[src/rtl/oh_fpga_link_rx.sv]
// OptoHybrid FPGA e-link receiver: framed 32-bit words, one byte per clock.
// Define CRC8_EN to check packets with CRC-8 (0x07) instead of an XOR checksum.
module oh_fpga_link_rx #(
    parameter logic [7:0] IDLE_CHAR = 8'hBC,
    parameter logic [7:0] SOF_CHAR  = 8'h5C
) (
    input  logic        ttc_clk_40_i,
    input  logic        reset_i,
    input  logic [7:0]  elink_data_i,
    output logic        reg_data_valid_o,
    output logic [31:0] reg_data_o,
    output logic        error_o
);

    localparam logic [0:0] ST_IDLE = 1'b0;
    localparam logic [0:0] ST_DATA = 1'b1;

    logic [0:0]  state_q, state_d;
    logic [2:0]  cnt_q, cnt_d;
    logic [31:0] shift_q, shift_d;
    logic [7:0]  chk_q, chk_d;
    logic [7:0]  chk_next;
    logic [31:0] reg_data_q, reg_data_d;
    logic        valid_q, valid_d;
    logic        error_q, error_d;

`ifdef CRC8_EN
    // Byte-serial CRC-8, MSB first, poly 0x07, no reflection
    function automatic logic [7:0] crc8_step(input logic [7:0] crc,
                                             input logic [7:0] d);
        logic [7:0] c;
        c = crc ^ d;
        for (int i = 0; i < 8; i++) begin
            c = c[7] ? ({c[6:0], 1'b0} ^ 8'h07) : {c[6:0], 1'b0};
        end
        return c;
    endfunction

    assign chk_next = crc8_step(chk_q, elink_data_i);
`else
    assign chk_next = chk_q ^ elink_data_i;
`endif

    always_comb begin
        state_d    = state_q;
        cnt_d      = cnt_q;
        shift_d    = shift_q;
        chk_d      = chk_q;
        reg_data_d = reg_data_q;
        valid_d    = 1'b0;
        error_d    = 1'b0;
        case (state_q)
            ST_IDLE: begin
                if (elink_data_i == SOF_CHAR) begin
                    state_d = ST_DATA;
                    cnt_d   = 3'd0;
                    chk_d   = 8'h00;
                end else if (elink_data_i != IDLE_CHAR) begin
                    error_d = 1'b1;
                end
            end
            ST_DATA: begin
                if (cnt_q == 3'd4) begin
                    state_d = ST_IDLE;
                    cnt_d   = 3'd0;
                    if (elink_data_i == chk_q) begin
                        reg_data_d = shift_q;
                        valid_d    = 1'b1;
                    end else begin
                        error_d = 1'b1;
                    end
                end else begin
                    shift_d = {shift_q[23:0], elink_data_i};
                    chk_d   = chk_next;
                    cnt_d   = cnt_q + 3'd1;
                end
            end
            default: begin
                state_d = ST_IDLE;
                cnt_d   = 3'd0;
            end
        endcase
    end

    always_ff @(posedge ttc_clk_40_i or negedge reset_i) begin
        if (!reset_i) begin
            state_q    <= ST_IDLE;
            cnt_q      <= 3'd0;
            shift_q    <= 32'h0;
            chk_q      <= 8'h00;
            reg_data_q <= 32'h0;
            valid_q    <= 1'b0;
            error_q    <= 1'b0;
        end else begin
            state_q    <= state_d;
            cnt_q      <= cnt_d;
            shift_q    <= shift_d;
            chk_q      <= chk_d;
            reg_data_q <= reg_data_d;
            valid_q    <= valid_d;
            error_q    <= error_d;
        end
    end

    assign reg_data_valid_o = valid_q;
    assign reg_data_o       = reg_data_q;
    assign error_o          = error_q;

endmodule

[config.mk]
export PLATFORM = ihp-sg13g2
export DESIGN_NAME = oh_fpga_link_rx
export DESIGN_NICKNAME = d
export VERILOG_FILES = /design/src/rtl/oh_fpga_link_rx.sv
export SDC_FILE = /design/constraint.sdc
export NUM_CORES = 1
export LEC_CHECK = 0
export ABC_AREA = 1
export BUFFER_PORTS_ARGS = -buffer_cell sg13g2_buf_2
export CORE_AREA = 22 22 178 181
export DETAILED_ROUTE_END_ITERATION = 7
export DIE_AREA = 0 0 200 203
export PLACE_DENSITY = 0.48
export SKIP_CTS_REPAIR_TIMING = 1
export SLEW_MARGIN = 20
export SYNTH_ARGS = -nofsm -noshare
export SYNTH_HDL_FRONTEND = slang
export SYNTH_SLANG_ARGS = --single-unit
[constraint.sdc]
create_clock -name ttc_clk_40_i -period 1.3 [get_ports ttc_clk_40_i]
set_input_delay 0.26 -clock ttc_clk_40_i [delete_from_list [all_inputs] [get_ports ttc_clk_40_i]]
set_output_delay 0.26 -clock ttc_clk_40_i [all_outputs]
set_load 0.01 [all_outputs]
==> metrics.txt, run 1 <==
result of the run finished with violations; failing checks fanout limit; crit start category flop; CP Capture Type flop; core footprint between 20000 and 25000 um^2; ratio of cells with drive above 1 in the final layout about a fifth; Die X roughly 200 um; Yosys warning count 1; # placed instances 386; Final Hold Vio Count 0; Worst Path Max Fanout 8; commonest non-fill, non-tap cell in the layout nand2_1; FILL cells 1578; Reg-to-Reg Start cnt_q[1]; global-route wire length before repair 17.4 mm; via count 2365; ys flop type dfrbpq_1; Post-route DRC 0; Seq cells post-synth 78; leak pwr 1090 nW; worst rel slew slack approximately nine tenths; # diodes 0; Min-Delay Path Class input port to flop; Worst Tran Pin Value 0.235 ns; Hold Crit Start elink_data_i[7]; Final Non-Filler Cells 405; Max IR drop VDD 13700 uV; CP arrival roughly 1.3 ns; Final Net Count 415; fmax 0.867 GHz; Max Slew Vio Count 0; PwrDens 1080 nW/um^2; tap cells 0; vias per inst 5.84; Die Span Y 203 um; top-level I/O count 44; vias in the first global route around 2600; Synth Cell Area roughly 6000 um^2; largest net degree at the start of global routing 17; Clock Latency Late Sink 0.29 ns; syn nets 316; HPWL Detailed 8.60 mm; CTS root buffer buf_8; Fin Clk Skew around 0.0034 ns; RSZ-0062 raised after global routing false; post-synthesis sequential area ratio 63.8%; CP Class flop to flop; PortBufs 43; clk buf depth 2; Max-Cap Viols 0; GRT Total Usage under 10%; Worst Setup SP cnt_q[1]; cell depth of the worst hold path 3; CTS tree done; Syn Area/Cell a little under 20 um^2; gr ovfl total 0; Row Count between 40 and 50; Final period util between 80% and 90%; initial detailed-routing violation count 59; Worst Reg2Reg Path Length in Cells 7; TritonCTS buffer count 17; antenna violations before repair 0; Starting Density 24.9%; Synth cell types 17; cells after synthesis 306; Post-Route WL 11.0 mm; most frequent cells in the layout 93 x nand2_1, 78 x dfrbpq_1, 57 x buf_2, 38 x buf_1, 32 x nand4_1; max-fanout violation count 1; Die ar. 40600 um^2; clock-pin slew on the worst setup and hold paths 0.03 ns; CTS Sinks between 70 and 80; H-tree lvl count 4; Initial DRT Pass Iterations 4; Detail Route Antenna Nets 0; Final Critical Period 1.15 ns; final setup vio count 0; TNS Setup 0 ns; routability cong. 0.482; wire per inst 27.1 um; area grow syn2layout 24.1%; WP data required 1.48 ns
==> cells in the mapped netlist (all sizes together), types with 2 or more instances <==
cell | n | area (um^2)
nand2 | 93 | 675
nand2b | 9 | 81.6
a21oi | 8 | 72.6
nor4 | 2 | 21.8
xnor2 | 9 | 131
nand3 | 4 | 36.3
buf | 18 | 151
nor2 | 11 | 94.3
o21ai | 3 | 27.2
dfrbpq | 78 | 3820
inv | 13 | 70.8
mux2 | 25 | 454
nand4 | 32 | 348
==> power by group <==
group          switching (mW)  internal [mW]
registers               0.307           4.14
clock network           0.758           1.84
logic                   0.448          0.549
==> worst max-delay path: stages (launching register included) <==
cell	delay [ns]
dfrbpq_1	0.18
inv_1	0.07
nand3_1	0.11
nor2_2	0.14
buf_2	0.16
buf_1	0.17
nand4_1	0.16
nand2_1	0.05
==> cell families (layout without fill, tap and decap cells) <==
kind of cell,count (synthesis),count (layout),synth area share [%]
compound gates,11,11,1.67
xor+xnor,9,9,2.18
buf+inv,31,130,3.69
flops,78,78,63.8
mux,25,25,7.57
simple gates,152,152,21.1
==> metrics by stage <==
step | power, mW | hold slack [ns] | setup slack [ns] | instance area (um^2) | utilization (%)
4_1_cts | 8.12 | 0.159 | 0.0708 | 7440 | 30.9
5_1_grt | 8.38 | 0.161 | 0.0423 | 7440 | 30.9
3_5_place_dp | 5.48 | 0.283 | 0.0355 | 6680 | 27.7
3_3_place_gp | 5.47 | 0.284 | 0.0316 | 6680 | 27.7
2_1_floorplan | 5.11 | 0.272 | 0.277 | 5990 | -
6_report | 8.05 | 0.168 | 0.146 | 7440 | 30.9
==> layer usage <==
metal	routed length, um	track usage (%)	vias to the layer above	part of all wire [%]
Metal3	5040	6.61	13	46
Metal4	97	0	0	0.88
Metal2	5820	9.14	1059	53
Metal5	0	0	-	0
Metal1	-	-	1293	-
==> state kept, by name, summed over array words and instances (netlist names) <==
| register | flops |
|---|---|
| chk_q | 8 |
| reg_data_valid_o | 1 |
| reg_data_o | 32 |
| state_q | 1 |
| cnt_q | 3 |
| shift_q | 32 |
| error_o | 1 |
==> path summary, 6_finish.rpt <==
kind	end	slack, ns
max	reg_data_o[26]	0.15
min	shift_q[7]	0.17
max reg2reg	reg_data_o[26]	0.15
min reg2reg	reg_data_o[18]	0.29
max in group asynchronous	shift_q[14]	0.68
min in group asynchronous	reg_data_o[1]	0.18
==> area by class of cell <==
| class | count | area (um^2) | area share, % |
|---|---|---|---|
| inverter | 13 | 70.8 | 0.951 |
| clock inverter | 2 | 10.9 | 0.146 |
| timing repair buffer | 98 | 836 | 11.2 |
| sequential | 78 | 3820 | 51.4 |
| multi-input combinational | 197 | 1950 | 26.2 |
| clock buffer | 17 | 749 | 10.1 |
Power figures use the tool's default switching activity.
==> run 2, diff against run 1 <==
--- a/config.mk
+++ b/config.mk
@@ -8,6 +8,7 @@
 export ABC_AREA = 1
 export BUFFER_PORTS_ARGS = -buffer_cell sg13g2_buf_2
 export CORE_AREA = 22 22 178 181
+export CTS_BUF_LIST = sg13g2_buf_4
 export DETAILED_ROUTE_END_ITERATION = 7
 export DIE_AREA = 0 0 200 203
 export PLACE_DENSITY = 0.48
==> run 2 against run 1 <==
The run still ends with fanout limit unresolved; hold slack improved by 0.0088 ns; routed wire length decreased by 0.14%; register-to-register slack about the same; critical path type unchanged; critical endpoint unchanged.
==> metrics.txt, run 2 (synthesis results as in run 1) <==
routed wl Metal4 119 um; WP data required 1.47 ns; HPWL Detailed 8.60 mm; Max Slew Vio Count 0; global-route wire length before repair 17.4 mm; Min-Delay Path Class input port to flop; most frequent cells in the layout 93 x nand2_1, 78 x dfrbpq_1, 57 x buf_2, 38 x buf_1, 32 x nand4_1; Fin Clk Skew 0.00725 ns; Worst Tran Pin Value 0.234 ns; Max-Cap Viols 0; initial detailed-routing violation count 62; Worst Path Max Fanout 8; Post-Route WL 11.0 mm; CTS root buffer buf_4; result of the run finished with violations; CP arrival 1.32 ns; commonest non-fill, non-tap cell in the layout nand2_1; CP delay by family, top simple AND/OR/NAND/NOR gates; Final Hold Vio Count 0; Final Critical Period 1.16 ns; Max IR drop VDD between 7000 and 8000 uV; core footprint 24100 um^2; setup slack, reg-to-reg 0.14 ns; gr ovfl total 0; combinational share of power 15.5%; # diodes 0; Clock power frac 15.6%; fmax roughly 0.87 GHz; wire per inst 27.0 um; Hold EP shift_q[5]; Critical R2R Capture reg_data_o[26]; sw frac between 15 and 20%; cell depth of the worst hold path 3; wl on Metal2 5.78 mm; Die Span Y 203 um; Placed Area ~6700 um^2; critical path buffer and inverter count 3; max-fanout violation count 1; CP Class flop to flop; via count 2391; worst rel slew slack 90.7%; CP Cell Sequence inv_1, nand3_1, nor2_2, buf_2, buf_1, nand4_1, nand2_1; ratio of cells with drive above 1 in the final layout about a fifth; crit start category flop; vias per inst 5.90; Initial DRT Pass Iterations 4; tap cells 0; H-tree lvl count 4; Die ar. about 40000 um^2; GRT Total Usage under 10%; clock-pin slew on the worst setup and hold paths 0.04 ns; TritonCTS buffer count 17; antenna violations before repair 0; Die X 200 um; largest net degree at the start of global routing 17; DR WL Metal3 5.05 mm; CP Capture Type flop; Reg-to-Reg Start cnt_q[1]; TNS Setup 0 ns; Final Net Count 415; CTS Sinks 78; CP peak stage delay between 0.15 and 0.2 ns; critical path's slowest cell dfrbpq_1; Final period util 88.9%; Detail Route Antenna Nets 0; PortBufs 43; post-route cell area 6940 um^2; top-level I/O count 44; vias in the first global route 2599; Starting Density about 25%; CTS tree done; final setup vio count 0; Net Sw Power 1.27 mW; Pint between 5 and 6 mW; Worst Reg2Reg Path Length in Cells 7; PwrDens 927 nW/um^2; failing checks fanout limit; RSZ-0062 raised after global routing false; Row Count 41; clk buf depth 2; Clock Latency Late Sink 0.28 ns; Post-route DRC 0; Flop pwr share 68.9%; Hold Crit Start elink_data_i[5]; area grow syn2layout 15.7%; routability cong. 0.482; leak pwr 1100 nW
-- run 2: cell count changes in the layout (fill, tap and decap cells not counted) --
cell | before | now
buf_16 | 16 | 0
buf_4 | 3 | 20
buf_8 | 1 | 0
-- run 2: area by class of cell --
type / instances / area (um^2)
Clock buffer: 17 / 247
Clock inverter: 2 / 10.9
Fill cell: 1619 / 17200
Inverter: 13 / 70.8
Multi-Input combinational cell: 197 / 1950
Sequential cell: 78 / 3820
Timing Repair Buffer: 98 / 836
-- run 2: how the worst max path moves through the flow --
stage                    startpoint              to  slack [ns]  cells past startpoint
floorplan           elink_data_i[5]  reg_data_o[10]        0.28                      8
global placement    elink_data_i[6]  reg_data_o[17]        0.03                      8
detailed placement  elink_data_i[4]  reg_data_o[19]        0.04                      8
CTS                        cnt_q[1]  reg_data_o[19]        0.06                      7
global route               cnt_q[1]  reg_data_o[18]        0.03                      7
finish                     cnt_q[1]  reg_data_o[26]        0.14                      7
-- run 2: metrics by stage --
step / power (mW) / hold slack (ns) / worst slack, ns / utilization, % / instances
2_1_floorplan: 5.11 / 0.272 / 0.277 / - / 306
3_3_place_gp: 5.47 / 0.284 / 0.0316 / 27.7 / 386
3_5_place_dp: 5.48 / 0.283 / 0.0355 / 27.7 / 386
4_1_cts: 6.49 / 0.159 / 0.0616 / 28.8 / 405
5_1_grt: 6.74 / 0.151 / 0.0300 / 28.8 / 405
6_report: 6.43 / 0.177 / 0.144 / 28.8 / 405
-- run 2: power by group through the flow --
stage | clock (mW) | combinational (mW) | sequential (mW)
after floorplan | 0 | 0.753 | 4.36
after global placement | 0 | 0.993 | 4.48
after detailed placement | 0 | 1.00 | 4.48
after CTS | 1.04 | 1.01 | 4.44
after global routing | 1.14 | 1.11 | 4.49
final | 1.00 | 0.999 | 4.43
-- run 2: worst min-delay path, cell delays in order --
cell	delay, ns
buf_2	0.07
inv_1	0.04
a21oi_1	0.05
-- run 2: metal layers --
| metal | up-vias | share of wire [%] | track usage, % |
|---|---|---|---|
| Metal2 | 1081 | 53 | 8.75 |
| Metal4 | 0 | 1.1 | 0.227 |
| Metal5 | - | 0 | 0 |
| Metal3 | 20 | 46 | 6.56 |
| Metal1 | 1290 | - | - |
==> run 3, diff against run 2 <==
--- a/config.mk
+++ b/config.mk
@@ -5,13 +5,14 @@
 export SDC_FILE = /design/constraint.sdc
 export NUM_CORES = 1
 export LEC_CHECK = 0
-export ABC_AREA = 1
+export ABC_AREA = 0
 export BUFFER_PORTS_ARGS = -buffer_cell sg13g2_buf_2
-export CORE_AREA = 22 22 178 181
+export CORE_AREA = 22 22 127 130
 export CTS_BUF_LIST = sg13g2_buf_4
 export DETAILED_ROUTE_END_ITERATION = 7
-export DIE_AREA = 0 0 200 203
-export PLACE_DENSITY = 0.48
+export DIE_AREA = 0 0 149 152
+export PLACE_DENSITY = 0.85
+export REMOVE_ABC_BUFFERS = 1
 export SKIP_CTS_REPAIR_TIMING = 1
 export SLEW_MARGIN = 20
 export SYNTH_ARGS = -nofsm -noshare
==> run 3 against run 2 <==
Final cell count decreased by 24%; sequential power up 1%; clock skew fell by 0.0024 ns; hold slack better by 0.026 ns; largest power group unchanged; critical path type unchanged; global-route usage increased by 1.8 points; critical endpoint is now reg_data_o[28]; first-iteration DRC count increased by 40%; combinational power decreased by 8.3%; critical path depth decreased by 1; sequential share of layout area grew 1.5 points; via count is 20% lower; the run still ends with fanout limit unresolved; synthesized area decreased by 1.9%; count of clock-buffer cells in the layout stayed put.
==> metrics.txt, run 3 <==
Die X between 100 and 150 um; result of the run finished with violations; vias in the first global route 2093; Starting Density roughly 53%; PortBufs 43; ys flop type dfrbpq_1; wire per inst 29.3 um; Syn Area/Cell 26.5 um^2; Final Hold Vio Count 0; post-synthesis simple-gate area fraction 4.38%; WP data required 1.47 ns; routability cong. between 0.4 and 0.5; clock-pin slew on the worst setup and hold paths 0.04 ns; Post-route DRC 0; Detail Route Antenna Nets 0; CP Capture Type flop; Fin Clk Skew about 0.0049 ns; CTS root buffer buf_4; Final Non-Filler Cells 309; most common cell in the netlist dfrbpq_1; Yosys warning count 1; CP delay by family, top simple AND/OR/NAND/NOR gates; Post-Route WL 9.05 mm; post-synthesis sequential area ratio between 60 and 70%; Worst Path Max Fanout 8; gr ovfl total 0; largest family of logic cells by synthesized area multiplexers; failing checks fanout limit; Max IR drop VDD 14100 uV; Die ar. 22600 um^2; fmax 0.822 GHz; routed wl Metal4 roughly 110 um; PwrDens ~950 nW/um^2; clk buf depth 2; Final Critical Period 1.22 ns; Top Layer Used Metal4; TritonCTS buffer count 17; Synth area leaders dfrbpq_1 65%, mux2_1 19%, o21ai_1 3.1%; CP peak stage delay 0.23 ns; FILL cells 529; DR WL Metal3 about 4.1 mm; Synth area leader dfrbpq_1; critical path buffer and inverter count 2; post-route cell area 6760 um^2; commonest non-fill, non-tap cell in the layout dfrbpq_1; Worst Tran Pin Value 0.219 ns; largest net degree at the start of global routing 17; mux cell area share after synthesis 19.9%; Placed Area 6500 um^2; Initial DRT Pass Iterations 4; XOR/XNOR share of the synthesized area 4.20%; area grow syn2layout 14.9%; antenna violations before repair 0; # placed instances 290; ratio of cells with drive above 1 in the final layout between 20% and 30%; Seq cells post-synth just under 80; Min-Delay Path Class input port to async pin; top-level I/O count 44; core footprint around 11000 um^2; HPWL Detailed 6.81 mm; wl on Metal2 about 4.8 mm; cells after synthesis 222; Final period util 93.5%; global-route wire length before repair about 14 mm; Die Span Y 152 um; tap cells 0; hold_ws 0.202 ns; CTS tree done; CP Class flop to flop; CP arrival 1.38 ns; max-fanout violation count 1; Synth cell types 23; most frequent cells in the layout 78 x dfrbpq_1, 61 x mux2_1, 48 x buf_2, 25 x buf_1, 20 x o21ai_1; TNS Setup 0 ns; post-synthesis compound-gate area fraction about 3.9%; final setup vio count 0; initial detailed-routing violation count 87; Max Slew Vio Count 0; H-tree lvl count 4; Clock Latency Late Sink about 0.28 ns; CP Cell Sequence nand2b_2, or3_2, nor3_2, buf_8, buf_4, mux2_1; overall power roughly 6.4 mW; CTS Sinks 78; via count around 1900; Synth top cells by count 78 x dfrbpq_1, 61 x mux2_1, 20 x o21ai_1, 9 x nand3_1, 9 x xor2_1; # diodes 0; crit start category flop; critical path's slowest cell dfrbpq_1; GRT Total Usage 5.63%; Final Net Count 319; Max-Cap Viols 0; leak pwr 319 nW; vias per inst 6.21; Synth Cell Area 5880 um^2; RSZ-0062 raised after global routing false; post-synth top area share 65.0%; worst rel slew slack 91.3%; Row Count 28
-- run 3: cell count changes after synthesis, sizes merged, moves of 6 or more --
cell / before / now
mux2: 25 / 64
o21ai: 3 / 20
a21oi: 8 / 1
nand2: 93 / 2
xor2: 0 / 9
buf: 18 / 12
inv: 13 / 1
nor2: 11 / 3
nand4: 32 / 3
nand2b: 9 / 1
-- run 3: worst register-to-register path, stage delays in order, from the launching register on --
cell      delay [ns]
dfrbpq_1        0.23
nand2b_2        0.15
or3_2           0.19
nor3_2          0.13
buf_8           0.13
buf_4           0.12
mux2_1          0.16
-- run 3: final cells by class --
type,count,area (um^2),share of cell area [%]
sequential,78,3820,56.6
multi-input combinational,131,1900,28.1
timing repair buffer,80,773,11.4
clock buffer,17,247,3.65
clock inverter,2,10.9,0.161
inverter,1,5.44,0.0806
-- run 3: path summary, 6_finish.rpt --
path,startpoint,end,slack [ns],cells past startpoint
setup reg to reg,cnt_q[0],reg_data_o[28],0.08,6
setup / recovery,cnt_q[0],reg_data_o[28],0.08,6
hold reg to reg,reg_data_o[16],reg_data_o[16],0.32,1
min in group ttc_clk_40_i,elink_data_i[4],shift_q[4],0.22,2
hold / removal,reset_i,shift_q[13],0.20,1
max in group asynchronous,reset_i,reg_data_o[17],0.71,3
-- run 3: metrics by stage --
step	utilization [%]	setup slack (ns)
final	61.0	0.0841
after global routing	61.0	0.0209
after CTS	61.0	0.0919
after detailed placement	58.7	0.0110
after global placement	58.7	0.0397
after floorplan	-	-0.782
-- run 3: cell families after synthesis --
group,Yosys count
AO/OA/AOI/OAI,24
AND/OR/NAND/NOR,26
buffers and inverters,13
multiplexers,64
flip-flops,78
XOR/XNOR,17
-- run 3: per-layer routing --
layer | up-vias | track usage (%)
Metal4 | 0 | 0.0801
Metal1 | 1022 | -
Metal3 | 14 | 9.43
Metal5 | - | 0
Metal2 | 884 | 13.4
-- run 3: power breakdown --
group          switching [mW]  total [mW]  internal (mW)
sequential              0.341        4.49           4.14
combinational           0.360       0.916          0.556
clock                   0.505       0.985          0.480
